==> src/rtl/axis_uart_pkg.sv <==
// Shared definitions for the UART transmit-path source arbiter.
//   arb_state_e : arbiter FSM states
//   HDR_TAG     : upper nibble of the per-packet source-tag header byte
//   TERM_BYTE   : byte that closes a frame aborted by idle timeout
//   BAUD_DIV    : system clocks per UART bit
package axis_uart_pkg;

  typedef enum logic [1:0] {
    IDLE,
    DATA,
    ABORT
  } arb_state_e;

  localparam logic [3:0]  HDR_TAG   = 4'hA;
  localparam logic [7:0]  TERM_BYTE = 8'h00;
  localparam int unsigned BAUD_DIV  = 434;

endpackage

==> src/rtl/rr_pick.sv <==
// Rotating-priority encoder. The first requester strictly after ptr_i
// (wrapping through N-1 back to 0) wins.
//   req_i : request vector
//   ptr_i : index of the most recent winner
//   gnt_o : one-hot winner, zero when nothing requests
//   idx_o : binary index of the winner
//   any_o : at least one request present
module rr_pick #(
  parameter int unsigned N = 4
) (
  input  logic [N-1:0] req_i,
  input  logic [3:0]   ptr_i,
  output logic [N-1:0] gnt_o,
  output logic [3:0]   idx_o,
  output logic         any_o
);

  always_comb begin
    gnt_o = '0;
    idx_o = '0;
    any_o = 1'b0;
    // Pass one covers indices above the pointer, pass two wraps to the rest.
    for (int unsigned j = 0; j < N; j++) begin
      if (!any_o && req_i[j] && (j > int'(ptr_i))) begin
        any_o    = 1'b1;
        gnt_o[j] = 1'b1;
        idx_o    = 4'(j);
      end
    end
    for (int unsigned j = 0; j < N; j++) begin
      if (!any_o && req_i[j] && (j <= int'(ptr_i))) begin
        any_o    = 1'b1;
        gnt_o[j] = 1'b1;
        idx_o    = 4'(j);
      end
    end
  end

endmodule

==> src/rtl/axis_uart_arb.sv <==
// Packet-granular round-robin arbiter feeding the UART TX FIFO.
// Each packet is prefixed with a {HDR_TAG, src} header byte; a stalled owner
// is released after TIMEOUT_CYC idle cycles and its frame closed with TERM_BYTE.
//   clk, rst            : clock, asynchronous active-low reset
//   s_axis_*            : N_SRC byte-stream sources (source i at data[8i+7:8i])
//   axis_*/m_axis_ready : registered master stream toward the UART FIFO
//   grant               : one-hot current owner, zero when idle
//   abort/abort_src     : one-cycle pulse and source index on timeout close
module axis_uart_arb
  import axis_uart_pkg::*;
#(
  parameter int unsigned N_SRC       = 4,
  parameter int unsigned TIMEOUT_CYC = 10 * BAUD_DIV
) (
  input  logic               clk,
  input  logic               rst,
  input  logic [8*N_SRC-1:0] s_axis_data,
  input  logic [N_SRC-1:0]   s_axis_valid,
  input  logic [N_SRC-1:0]   s_axis_last,
  output logic [N_SRC-1:0]   s_axis_ready,
  output logic [7:0]         axis_data,
  output logic               axis_valid,
  output logic               axis_last,
  input  logic               m_axis_ready,
  output logic [N_SRC-1:0]   grant,
  output logic               abort,
  output logic [3:0]         abort_src
);

  localparam int unsigned CW = $clog2(TIMEOUT_CYC + 1);

  arb_state_e         state_q, state_d;
  logic [N_SRC-1:0]   grant_q, grant_d;
  logic [3:0]         gidx_q, gidx_d;
  logic [3:0]         rr_ptr_q, rr_ptr_d;
  logic [CW-1:0]      cnt_q, cnt_d;
  logic [7:0]         data_q, data_d;
  logic               valid_q, valid_d;
  logic               last_q, last_d;
  logic               abort_q, abort_d;
  logic [3:0]         abort_src_q, abort_src_d;

  logic [N_SRC-1:0]   pick_gnt;
  logic [3:0]         pick_idx;
  logic               pick_any;
  logic               free;
  logic               cur_valid;
  logic               cur_last;
  logic [7:0]         cur_data;
  logic               timed_out;

  rr_pick #(.N(N_SRC)) u_pick (
    .req_i (s_axis_valid),
    .ptr_i (rr_ptr_q),
    .gnt_o (pick_gnt),
    .idx_o (pick_idx),
    .any_o (pick_any)
  );

  assign free      = !valid_q || m_axis_ready;
  assign cur_valid = |(s_axis_valid & grant_q);
  assign cur_last  = |(s_axis_last & grant_q);
  assign timed_out = (cnt_q == CW'(TIMEOUT_CYC));

  always_comb begin
    cur_data = '0;
    for (int unsigned j = 0; j < N_SRC; j++) begin
      if (gidx_q == 4'(j)) cur_data = s_axis_data[8*j +: 8];
    end
  end

  always_comb begin
    state_d      = state_q;
    grant_d      = grant_q;
    gidx_d       = gidx_q;
    rr_ptr_d     = rr_ptr_q;
    cnt_d        = cnt_q;
    data_d       = data_q;
    last_d       = last_q;
    abort_d      = 1'b0;
    abort_src_d  = abort_src_q;
    s_axis_ready = '0;
    // A free out-reg drains unless one of the branches below reloads it.
    valid_d      = free ? 1'b0 : valid_q;

    unique case (state_q)
      IDLE: begin
        if (pick_any && free) begin
          state_d = DATA;
          grant_d = pick_gnt;
          gidx_d  = pick_idx;
          data_d  = {HDR_TAG, pick_idx};
          last_d  = 1'b0;
          valid_d = 1'b1;
          cnt_d   = '0;
        end
      end
      DATA: begin
        // Timeout wins over a beat arriving on the same cycle: ready stays low.
        if (timed_out) begin
          state_d = ABORT;
          grant_d = '0;
        end else begin
          s_axis_ready = grant_q & {N_SRC{free}};
          if (cur_valid) begin
            // Valid but stalled is backpressure; the counter holds.
            if (free) begin
              data_d  = cur_data;
              last_d  = cur_last;
              valid_d = 1'b1;
              cnt_d   = '0;
              if (cur_last) begin
                rr_ptr_d = gidx_q;
                grant_d  = '0;
                state_d  = IDLE;
              end
            end
          end else begin
            cnt_d = cnt_q + CW'(1);
          end
        end
      end
      ABORT: begin
        if (free) begin
          data_d      = TERM_BYTE;
          last_d      = 1'b1;
          valid_d     = 1'b1;
          abort_d     = 1'b1;
          abort_src_d = gidx_q;
          rr_ptr_d    = gidx_q;
          state_d     = IDLE;
        end
      end
      default: state_d = IDLE;
    endcase
  end

  always_ff @(posedge clk or negedge rst) begin
    if (!rst) begin
      state_q     <= IDLE;
      grant_q     <= '0;
      gidx_q      <= '0;
      rr_ptr_q    <= 4'(N_SRC - 1);
      cnt_q       <= '0;
      data_q      <= '0;
      valid_q     <= 1'b0;
      last_q      <= 1'b0;
      abort_q     <= 1'b0;
      abort_src_q <= '0;
    end else begin
      state_q     <= state_d;
      grant_q     <= grant_d;
      gidx_q      <= gidx_d;
      rr_ptr_q    <= rr_ptr_d;
      cnt_q       <= cnt_d;
      data_q      <= data_d;
      valid_q     <= valid_d;
      last_q      <= last_d;
      abort_q     <= abort_d;
      abort_src_q <= abort_src_d;
    end
  end

  assign axis_data  = data_q;
  assign axis_valid = valid_q;
  assign axis_last  = last_q;
  assign grant      = grant_q;
  assign abort      = abort_q;
  assign abort_src  = abort_src_q;

endmodule

==> config.mk <==
export PLATFORM = asap7
export DESIGN_NAME = axis_uart_arb
export DESIGN_NICKNAME = d
export VERILOG_FILES = /design/src/rtl/axis_uart_pkg.sv /design/src/rtl/rr_pick.sv /design/src/rtl/axis_uart_arb.sv
export SDC_FILE = /design/constraint.sdc
export NUM_CORES = 1
export LEC_CHECK = 0
export BUFFER_PORTS_ARGS = -buffer_cell BUFx2_ASAP7_75t_R
export CAP_MARGIN = 20
export CORE_ASPECT_RATIO = 0.9
export CORE_MARGIN = 1
export CORE_UTILIZATION = 35
export CORNER = BC
export CTS_CLUSTER_SIZE = 24
export DETAILED_ROUTE_END_ITERATION = 8
export GPL_ROUTABILITY_DRIVEN = 0
export MAX_ROUTING_LAYER = M5
export PLACE_DENSITY_LB_ADDON = 0.12
export SLEW_MARGIN = 10
export SYNTH_ARGS = -nofsm -noshare
export SYNTH_HDL_FRONTEND = slang
export SYNTH_SLANG_ARGS = --single-unit
==> constraint.sdc <==
# times in ps, capacitances in fF
create_clock -name clk -period 283 [get_ports clk]
set_input_delay 14.15 -clock clk [delete_from_list [all_inputs] [get_ports clk]]
set_output_delay 14.15 -clock clk [all_outputs]
set_load 5 [all_outputs]
=== Word level (Yosys, flattened, before mapping) ===
Index checks and enable logic that the tools add are counted.

* Flip-flop bits (word level): 42
* Input port bits: 43
* Output and inout port bits: 23
* Logic and storage cells: 141

* $add $sub $neg: 1
* Magnitude comparators: 6
* Eq/ne operators: 16
* Mux-type cells: 70
* Bitwise logic cells: 3
* Reductions and logical operators: 35

{| class="wikitable"
|+ Operators with widths
! kind !! number
|-
| 2-to-1 mux 4 bit || 18
|-
| 2-to-1 mux 8 bit || 9
|-
| 2-to-1 mux 13 bit || 4
|-
| 2-to-1 mux 1 bit || 26
|-
| one-hot mux 13 bit (2 select lines) || 1
|-
| one-hot mux 8 bit (3 select lines) || 1
|-
| one-hot mux 4 bit (2 select lines) || 2
|-
| adder 13 x 1 -> 13 bit (second input constant) || 1
|-
| equality test 13 bit (second input constant) || 1
|-
| logical AND 1 bit || 13
|-
| AND 4 bit || 3
|-
| 2-to-1 mux 2 bit || 6
|-
| inequality test 2 bit (second input constant) || 6
|-
| inequality test 3 bit (second input constant) || 4
|-
| AND reduction 6 bit || 2
|-
| AND reduction 5 bit || 2
|-
| equality test 4 x 2 -> 1 bit (second input constant) || 2
|-
| greater-than comparator 2 x 4 -> 1 bit (first input constant) || 2
|-
| <= comparator 2 x 4 -> 1 bit (first input constant) || 2
|-
| OR reduction 4 bit || 2
|-
| logical NOT 1 bit || 7
|-
| one-hot mux 1 bit (3 select lines) || 2
|-
| one-hot mux 2 bit (3 select lines) || 1
|-
| equality test 4 x 1 -> 1 bit (second input constant) || 1
|-
| 11 further kinds || 13
|}

=== Longest topological paths before layout ===
Gate-level depths: netlist of run 1.

* Word-level depth: 29
* Mapped depth: 9
* Depth with buffers taken out: 6

=== Hierarchy ===
From an unflattened synthesis of run 1, not the netlist that was laid out.

* Cell total of the unflattened synthesis: 281
* Area total of the unflattened synthesis: 39.293 µm²

{| class="wikitable"
|+ By module, submodules not included
! module !! instances !! cells an instance !! area each (µm²) !! seq. area each (µm²)
|-
| axis_uart_arb || 1 || 252 || 36.610 || 15.921
|-
| rr_pick || 1 || 29 || 2.683 || 0.000
|}

=== Least setup slack after synthesis of run 1 ===
OpenSTA, ideal clock, no wires.

* Kind: register -> register
* Start: register cnt_q[1]
* End: register cnt_q[12]
* Setup time: 6.4 ps
* Arrival: 223.9 ps
* Required time: 276.6 ps
* Slack: 52.7 ps
* Cell stages (with the launch flop): 7
* Path buffers: 0
* Clock period less this slack: 230.3 ps
* Cell sequence: DFFASRHQNx1 OR4x2 OR5x2 OR4x1 OAI21x1 AND4x1 AOI21x1

* Cells in the longest elaborated chain, start to end: 4
* Elaborated cells on any way between the ends: 7
* Those cells by class: add/sub: 1; eq/ne: 2; mux: 3; reduce/logical: 1

{| class="wikitable"
|+ Ends and longest elaborated chain
! item !! line !! RTL
|-
| start, declared || axis_uart_arb.sv:36 || <nowiki>logic [CW-1:0] cnt_q, cnt_d;</nowiki>
|-
| start signal, assigned || axis_uart_arb.sv:155 || <nowiki>cnt_q <= cnt_d;</nowiki>
|-
| adder 13 x 1 -> 13 bit || axis_uart_arb.sv:119 || <nowiki>cnt_d = cnt_q + CW'(1);</nowiki>
|-
| 2-to-1 mux 13 bit || axis_uart_arb.sv:105 || <nowiki>if (cur_valid) begin</nowiki>
|-
| 2-to-1 mux 13 bit || axis_uart_arb.sv:100 || <nowiki>if (timed_out) begin</nowiki>
|-
| one-hot mux 13 bit (2 select lines) || axis_uart_arb.sv:86 || <nowiki>unique case (state_q)</nowiki>
|}

Parallel ways exist; a longest one is shown, timed or not. The select of a mux whose other input is x is not followed.
A chain may end at the register's enable or synchronous reset.

=== Final worst setup path of run 1 ===
* Start: register cnt_q[0]
* End: register data_q[1] (netlist: axis_data[1])

* Cells in the longest elaborated chain, start to end: 3

{| class="wikitable"
|+ Ends and longest elaborated chain
! item !! line !! RTL
|-
| equality test 13 bit || axis_uart_arb.sv:63 || <nowiki>assign timed_out = (cnt_q == CW'(TIMEOUT_CYC));</nowiki>
|-
| inequality test 2 bit (no line) || - ||
|-
| AND reduction 6 bit (no line) || - ||
|-
| end signal, assigned || axis_uart_arb.sv:156 || <nowiki>data_q <= data_d;</nowiki>
|-
| end, declared || axis_uart_arb.sv:37 || <nowiki>logic [7:0] data_q, data_d;</nowiki>
|}

Every way passes these cells.

==> results.ini, run 1 <==
[setup_path]
crit_chain = AND4x1 > AND3x1 > AOI21x1 > AO21x1 > NAND2x1 > OA21x2
critical-path-slowest-cell = DFFASRHQNx1
slowest_delay_ps = 65
r2r_slack_ps = 30
critPathTopFamily = simple AND/OR/NAND/NOR gates
cp_max_fo = 10
critPathLaunchType = register
r2r_end = axis_data[1]
critPathRequiredTime_ps = 313
reg2reg_depth = 6
rr_startpoint = cnt_q[0]
crit_buf_inv = 0
crit_path_end_kind = register
path_class = reg2reg
crit_arrival_ps = 282

[detailed_routing]
antenna_left = 0
detail_route.wl_per_cell_um = 1.86
m3WireLength_um = 371
drt_iter0_drc = 62
drt_pass1_iterations = 4
wl_m2_um = 354
vias_per_cell = 6.50
dr_wl_m4_um = 65
dr_total_vias = 2975
drc_errors = 0
wl_um = 850

[sta]
max_freq_ghz = 3.96
skew_ps = 2.77
final-max-slew-violation-count = 0
worst_pin_slew_ps = 129
report.final.hold_viol_count = 0
setup_violations = 0
min_period_over_period = 0.893
hold_ws_ps = 0.609
tns_ps = 0
rsz0062_at_grt = false
finalCriticalPeriod_ps = 253
slew_headroom = 0.597

[finish]
antenna_cells = 0
filler_cell_count = 595
final_common_cell = BUFx2
layout-drive-gt1-share = 0.373
syn_to_final_growth_pct = 21.1
postLayoutCellArea_um2 = 45.7
nets = 428
layout_common_cells = BUFx2, AO21x1, DFFASRHQNx1, TIEHIx1, INVx1

[cts]
cts_root_buffer = BUFx4
clock-sinks = 36
cts_made_buffers = 5
h-tree-depth = 2
cts_buffer_depth = 2
cts_resized = 0
clkTransAtPathRegs_ps = 18
cts_tree = built
clock_latency_ps = 42

[global_route]
grt_max_degree = 37
grt_overflow = 0
grt_pass1_wl_um = 1370
grt_usage = 0.0907
first_global_vias = 2919

[pwr]
vdd_ir_drop_max_mv = 7.60
cellPowerDensity_mw_per_mm2 = 30200
leakagePower_nw = 23.7
power.total_mw = 1.38

[yosys]
synth-async-reset-ratio = 1.00
synth_area_leaders = DFFASRHQNx1, AO21x1, AND2x2
synthAdderAreaFrac = 0
ys_types = 31
syn_area_um2 = 37.7
synth_xor_area_frac = 0
synth_seq_cells = 36
synth_compound_area_frac = 0.297
yosys_warnings = 1
synth_comb_area_leader = compound AO/OA/AOI/OAI gates
post_synth.cell_area_avg_um2 = 0.127
synth_top_area_share = 0.362
synth_ff_type = DFFASRHQNx1
post_synth_and_or_nand_nor_area_fraction = 0.253
yosysTopAreaCell = DFFASRHQNx1
ys_seq_area_frac = 0.362
synthCells = 298

[min_path]
hp-class = in2async

[floorplanning]
die_area_um2 = 153
die_width_um = 12.9
dieHeight_um = 11.8
start_util = 0.356
rows = 36
coreArea_um2 = 106
top_level_ports = 66

[placed_design]
port_buffers = 63
dpl_cell_area_um2 = 44.5
hpwl_um = 657

[status]
outcome = complete, no violations

[job]
maxCapViolations = 0

## worst max path at each step
| stage | from | depth (start not counted) | slack (ps) | to |
|---|---|---|---|---|
| 2_1_floorplan | cnt_q[1] | 6 | 53 | cnt_q[12] |
| 3_3_place_gp | cnt_q[0] | 6 | 36 | cnt_q[12] |
| 3_5_place_dp | cnt_q[0] | 6 | 33 | axis_data[0] |
| 4_1_cts | cnt_q[0] | 6 | 31 | axis_data[0] |
| 5_1_grt | cnt_q[0] | 6 | 20 | axis_data[0] |
| 6_report | cnt_q[0] | 6 | 30 | axis_data[1] |
## power breakdown
| group | internal [mW] | switching [mW] |
|---|---|---|
| registers | 0.277 | 0.0873 |
| logic | 0.396 | 0.453 |
| clock network | 0.0926 | 0.0709 |
| total | 0.766 | 0.612 |
## sequential cells by signal, summed over array words and instances (netlist names)
signal and cells:
state_q 2, abort 1, axis_valid 1, rr_ptr_q 2
abort_src 2, axis_data 8, gidx_q 2, grant 4
axis_last 1, cnt_q 13
## layout make-up
| class | instances | area, um2 | area share |
|---|---|---|---|
| tie cells | 38 | 1.66 | 0.0364 |
| inverters | 32 | 1.40 | 0.0307 |
| well taps | 72 | 2.10 | 0.0460 |
| flip-flops and latches | 36 | 13.6 | 0.299 |
| clock buffers | 7 | 0.977 | 0.0214 |
| multi-input cells | 204 | 20.7 | 0.454 |
| repair buffers | 68 | 5.02 | 0.110 |
| clock inverters | 1 | 0.102 | 0.00224 |
## synthesized netlist by cell type, types with 2 or more instances
master / instances
NAND2x1: 17
AND4x1: 9
OR4x2: 3
BUFx2: 23
OAI21x1: 19
AO21x1: 38
AO32x1: 4
DFFASRHQNx1: 36
AOI22x1: 2
AND2x2: 26
OR4x1: 5
AOI21x1: 3
OR3x1: 10
OA21x2: 19
AND3x1: 13
OA31x2: 6
NOR2x1: 8
INVx1: 32
OR3x4: 2
OR2x2: 7
OA211x2: 3
AO22x1: 4
## metal layers
metal	share of wire	vias up	global-route usage
M1	-	1165	-
M2	0.42	1630	0.169
M3	0.44	128	0.126
M4	0.076	52	0.0250
M5	0.068	0	0.0238
M6	0	0	-
M7	0	-	-
## logic make-up (layout without fill, tap and decap cells)
group / Yosys count / in the layout
simple gates: 103 / 103
flops: 36 / 36
buf+inv: 56 / 108
compound gates: 101 / 101
other cells: 2 / 38
## metrics by stage
step / util / cells / setup slack [ps]
2_1_floorplan: - / 334 / 52.7
3_3_place_gp: 0.420 / 449 / 36.4
3_5_place_dp: 0.420 / 449 / 33.4
4_1_cts: 0.431 / 458 / 31.0
5_1_grt: 0.431 / 458 / 20.2
6_report: 0.431 / 458 / 30.2
## timing repair
action | 4_1_cts | 5_1_grt
setup endpoints to repair | 0 | 0
hold buffers | 1 | 0
endpoints found under the hold margin | 34 | 0
setup buffers | 0 | 0
Power figures use the tool's default switching activity.
==> inputs of run 2 (changes only) <==
--- a/config.mk
+++ b/config.mk
@@ -14,8 +14,10 @@
 export CTS_CLUSTER_SIZE = 24
 export DETAILED_ROUTE_END_ITERATION = 8
 export GPL_ROUTABILITY_DRIVEN = 0
+export HOLD_SLACK_MARGIN = 12.0
 export MAX_ROUTING_LAYER = M5
 export PLACE_DENSITY_LB_ADDON = 0.12
+export RECOVER_POWER = 25
 export SLEW_MARGIN = 10
 export SYNTH_ARGS = -nofsm -noshare
 export SYNTH_HDL_FRONTEND = slang
==> results.ini, run 2 (same netlist as run 1, synthesis figures left out) <==
[detailed_routing]
wl_um = 869  ; was 850 um
antenna_left = 0  ; unchanged
drt_iter0_drc = 61  ; was 62
vias_per_cell = 6.54  ; was 6.50
dr_total_vias = 3060  ; was 2975
drc_errors = 0  ; unchanged
drt_pass1_iterations = 3  ; was 4
detail_route.wl_per_cell_um = 1.86  ; about the same

[setup_path]
crit_arrival_ps = 282  ; about the same
path_class = reg2reg  ; unchanged
critPathLaunchType = register  ; unchanged
r2r_slack_ps = 31  ; was 30 ps
cp_max_fo = 10  ; unchanged
critPathRequiredTime_ps = 313  ; about the same
crit_path_end_kind = register  ; unchanged

[sta]
hold_ws_ps = 13.5  ; was 0.609 ps
worst_slack_ps = 30.7  ; was 30.2 ps
setup_violations = 0  ; unchanged
max_freq_ghz = 3.96  ; about the same
rsz0062_at_grt = false  ; unchanged
slew_headroom = 0.594  ; was 0.597
finalCriticalPeriod_ps = 252  ; was 253 ps
report.final.hold_viol_count = 0  ; unchanged
final-max-slew-violation-count = 0  ; unchanged
skew_ps = 3.08  ; was 2.77 ps
worst_pin_slew_ps = 130  ; was 129 ps
tns_ps = 0  ; unchanged
min_period_over_period = 0.891  ; was 0.893

[min_path]
hp-class = in2reg  ; was in2async

[pwr]
power_frac_seq = 0.263  ; was 0.264
comb_power_share = 0.619  ; was 0.617
pwr-share-clk = 0.118  ; was 0.119
p_int_mw = 0.772  ; was 0.766 mW
sw_frac_of_total = 0.443  ; was 0.444
power_switching_mw = 0.615  ; was 0.612 mW
vdd_ir_drop_max_mv = 7.60  ; about the same
leakagePower_nw = 24.2  ; was 23.7 nW
cellPowerDensity_mw_per_mm2 = 29900  ; was 30200 mW/mm2

[cts]
cts_root_buffer = BUFx4  ; unchanged
clkTransAtPathRegs_ps = 18  ; about the same
clock-sinks = 36  ; unchanged
cts_buffer_depth = 2  ; unchanged
cts_tree = built  ; unchanged
clock_latency_ps = 43  ; was 42 ps
cts_made_buffers = 5  ; unchanged
h-tree-depth = 2  ; unchanged

[finish]
area.sequential_um2 = 13.6  ; unchanged
layout-drive-gt1-share = 0.389  ; was 0.373
post-route-util = 0.437  ; was 0.431
filler_cell_count = 600  ; was 595
layout_common_cells = BUFx2, AO21x1, DFFASRHQNx1, TIEHIx1, INVx1  ; unchanged
regMostFlops = cnt_q  ; unchanged
multi_input_comb_area_um2 = 20.7  ; unchanged
syn_to_final_growth_pct = 23.0  ; was 21.1%
nets = 438  ; was 428
largest_reg_flops = 13  ; unchanged
final_common_cell = BUFx2  ; unchanged
antenna_cells = 0  ; unchanged

[global_route]
grt_pass1_wl_um = 1390  ; was 1370 um
grt_max_degree = 35  ; was 37
grt_usage = 0.0922  ; was 0.0907
grt_overflow = 0  ; unchanged
first_global_vias = 2965  ; was 2919

[placed_design]
port_buffers = 63  ; unchanged
hpwl_um = 657  ; unchanged
dp_slack_ps = 33.4  ; unchanged

[floorplanning]
coreArea_um2 = 106  ; unchanged
die_width_um = 12.9  ; unchanged
rows = 36  ; unchanged
top_level_ports = 66  ; unchanged
start_util = 0.356  ; unchanged
die_area_um2 = 153  ; unchanged
dieHeight_um = 11.8  ; unchanged

[job]
maxCapViolations = 0  ; unchanged

[status]
outcome = complete, no violations  ; unchanged

[run 2: cell count changes in the layout (fill, tap and decap cells not counted)]
cell / before / now
BUFx2: 64 / 74
[run 2: path summary, 6_finish.rpt]
kind	startpoint	end	cells past startpoint
max in group asynchronous	rst	axis_data[1]	6
worst min register to register	grant[3]	grant[3]	1
worst min-delay path	s_axis_valid[1]	grant[1]	4
worst max register to register	cnt_q[0]	axis_data[1]	6
min in group asynchronous	rst	rr_ptr_q[0]	6
worst max-delay path	cnt_q[0]	axis_data[1]	6
[run 2: worst max-delay path, cell delays in order (launching register included)]
cell,delay (ps)
DFFASRHQNx1,66
AND4x1,27
AND3x1,26
AOI21x1,22
AO21x1,38
NAND2x1,34
OA21x2,24
[run 2: metrics by stage]
stage | power (mW) | cell area (um2) | cells
final | 1.39 | 46.4 | 468
after floorplan | 1.12 | 39.3 | 334
after CTS | 1.40 | 46.4 | 468
after global placement | 1.22 | 44.5 | 449
after detailed placement | 1.22 | 44.5 | 449
after global routing | 1.45 | 46.4 | 468
[run 2: layer usage]
metal	track usage	up-vias	routed length, um
M6	-	0	0
M1	-	1185	-
M2	0.167	1689	361
M5	0.0243	0	58
M4	0.0252	52	64
M3	0.132	134	386
M7	-	-	0
[run 2: timing repair]
action | CTS | global route
setup buffers | 0 | 0
gates resized for setup | 0 | 0
hold buffers | 11 | 0
hold endpoints to repair | 38 | 0
[run 2: layout make-up]
type / count / area share
Clock buffer: 7 / 0.0211
Clock inverter: 1 / 0.00220
Inverter: 32 / 0.0302
Multi-Input combinational cell: 204 / 0.447
Sequential cell: 36 / 0.294
Tap cell: 72 / 0.0453
Tie cell: 38 / 0.0358
Timing Repair Buffer: 78 / 0.124
[run 2: power by group through the flow]
| stage | Clock (mW) | Sequential, mW | Combinational (mW) |
|---|---|---|---|
| final | 0.163 | 0.364 | 0.858 |
| after floorplan | 0 | 0.329 | 0.788 |
| after global routing | 0.171 | 0.371 | 0.905 |
| after CTS | 0.167 | 0.365 | 0.865 |
| after detailed placement | 0 | 0.370 | 0.855 |
| after global placement | 0 | 0.369 | 0.853 |
==> inputs of run 3 (changes only) <==
--- a/config.mk
+++ b/config.mk
@@ -11,6 +11,7 @@
 export CORE_MARGIN = 1
 export CORE_UTILIZATION = 35
 export CORNER = BC
+export CTS_BUF_LIST = BUFx4_ASAP7_75t_R
 export CTS_CLUSTER_SIZE = 24
 export DETAILED_ROUTE_END_ITERATION = 8
 export GPL_ROUTABILITY_DRIVEN = 0
==> results.ini, run 3 (same netlist as run 1, synthesis figures left out) <==
[sta]
rsz0062_at_grt = false  ; unchanged
report.final.hold_viol_count = 0  ; unchanged
max_freq_ghz = 3.94  ; was 3.96 GHz
skew_ps = 2.38  ; was 3.08 ps
hold_ws_ps = 13.9  ; was 13.5 ps
final-max-slew-violation-count = 0  ; unchanged
tns_ps = 0  ; unchanged
worst_pin_slew_ps = 125  ; was 130 ps
setup_violations = 0  ; unchanged
finalCriticalPeriod_ps = 254  ; was 252 ps
min_period_over_period = 0.897  ; was 0.891
slew_headroom = 0.609  ; was 0.594

[detailed_routing]
dr_wl_m4_um = 68  ; was 64 um
drt_pass1_iterations = 4  ; was 3
detail_route.wl_per_cell_um = 1.85  ; was 1.86 um
dr_total_vias = 3019  ; was 3060
wl_um = 866  ; was 869 um
vias_per_cell = 6.45  ; was 6.54
antenna_left = 0  ; unchanged
wl_m2_um = 354  ; was 361 um
m3WireLength_um = 385  ; was 386 um
drc_errors = 0  ; unchanged
drt_iter0_drc = 84  ; was 61

[finish]
instances_no_fill = 468  ; unchanged
post-route-util = 0.434  ; was 0.437
largest_reg_flops = 13  ; unchanged
regMostFlops = cnt_q  ; unchanged
nets = 438  ; unchanged
layout-drive-gt1-share = 0.389  ; unchanged
area.sequential_um2 = 13.6  ; unchanged
multi_input_comb_area_um2 = 20.7  ; unchanged
final_common_cell = BUFx2  ; unchanged
syn_to_final_growth_pct = 22.1  ; was 23.0%
filler_cell_count = 598  ; was 600
antenna_cells = 0  ; unchanged
layout_common_cells = BUFx2, AO21x1, DFFASRHQNx1, TIEHIx1, INVx1  ; unchanged

[setup_path]
critPathLaunchType = register  ; unchanged
path_class = reg2reg  ; unchanged
crit_path_end_kind = register  ; unchanged
critPathRequiredTime_ps = 313  ; about the same
cp_max_fo = 10  ; unchanged
cp-startpoint = cnt_q[0]  ; unchanged
crit_arrival_ps = 283  ; was 282 ps
rr_startpoint = cnt_q[0]  ; unchanged

[pwr]
cellPowerDensity_mw_per_mm2 = 29100  ; was 29900 mW/mm2
vdd_ir_drop_max_mv = 7.57  ; was 7.60 mV
leakagePower_nw = 23.8  ; was 24.2 nW
p_int_mw = 0.726  ; was 0.772 mW
power_switching_mw = 0.614  ; was 0.615 mW
pwr-share-clk = 0.088  ; was 0.118
comb_power_share = 0.640  ; was 0.619
sw_frac_of_total = 0.458  ; was 0.443
power_frac_seq = 0.272  ; was 0.263

[placed_design]
hpwl_um = 657  ; unchanged
port_buffers = 63  ; unchanged
placedCellCount = 449  ; unchanged

[floorplanning]
top_level_ports = 66  ; unchanged
die_area_um2 = 153  ; unchanged
coreArea_um2 = 106  ; unchanged
rows = 36  ; unchanged
start_util = 0.356  ; unchanged
dieHeight_um = 11.8  ; unchanged
die_width_um = 12.9  ; unchanged

[job]
maxCapViolations = 0  ; unchanged

[global_route]
grt_pass1_wl_um = 1390  ; about the same
grt_usage = 0.0922  ; unchanged
grt_max_degree = 35  ; unchanged
first_global_vias = 2961  ; was 2965
grt_overflow = 0  ; unchanged

[cts]
clock-sinks = 36  ; unchanged
cts_tree = built  ; unchanged
h-tree-depth = 2  ; unchanged
cts_resized = 0  ; unchanged
clkTransAtPathRegs_ps = 18  ; about the same
cts_root_buffer = BUFx4  ; unchanged
postCtsHoldBufs = 11  ; unchanged
cts_buffer_depth = 2  ; unchanged
cts_setup_buffers = 0  ; unchanged
clock_latency_ps = 42  ; was 43 ps
cts_made_buffers = 5  ; unchanged

[status]
outcome = complete, no violations  ; unchanged

[min_path]
hp-start = s_axis_valid[1]  ; unchanged
hp-class = in2reg  ; unchanged

run 3: routing by layer:
metal  track usage  part of all wire
M2           0.166              0.41
M3           0.132              0.44
M4          0.0252             0.079
M5          0.0243             0.067
M6               -                 0
M7               -                 0
run 3: metrics by stage:
| stage | power (mW) | area [um2] | worst slack [ps] |
|---|---|---|---|
| 2_1_floorplan | 1.12 | 39.3 | 52.7 |
| 3_3_place_gp | 1.22 | 44.5 | 36.4 |
| 3_5_place_dp | 1.22 | 44.5 | 33.4 |
| 4_1_cts | 1.35 | 46.0 | 31.0 |
| 5_1_grt | 1.40 | 46.0 | 20.2 |
| 6_report | 1.34 | 46.0 | 29.2 |
run 3: final cells by class:
| cell class | count | area share |
|---|---|---|
| inverter | 32 | 0.0304 |
| tap | 72 | 0.0456 |
| tie | 38 | 0.0361 |
| sequential | 36 | 0.296 |
| clock inverter | 3 | 0.00475 |
| multi-input combinational | 204 | 0.451 |
| clock buffer | 5 | 0.0111 |
| timing repair buffer | 78 | 0.125 |
run 3: worst paths after layout:
check                               end  slack, ps  cells after the start
max                        axis_data[1]         29                      6
min                            grant[1]         14                      4
max reg2reg                axis_data[1]         29                      6
min reg2reg                    grant[3]         38                      1
max in group asynchronous  axis_data[1]        208                      6
min in group asynchronous   rr_ptr_q[0]         21                      6
run 3: power groups by stage:
stage | Clock, mW | Sequential (mW) | Combinational (mW)
floorplan | 0 | 0.329 | 0.788
global placement | 0 | 0.369 | 0.853
detailed placement | 0 | 0.370 | 0.855
CTS | 0.122 | 0.365 | 0.865
global route | 0.127 | 0.371 | 0.904
finish | 0.118 | 0.364 | 0.858
run 3: critical path, cell delays in order (launching register included):
cell and delay, ps:
DFFASRHQNx1 65, AND4x1 27, AND3x1 26, AOI21x1 22
AO21x1 39, NAND2x1 35, OA21x2 24
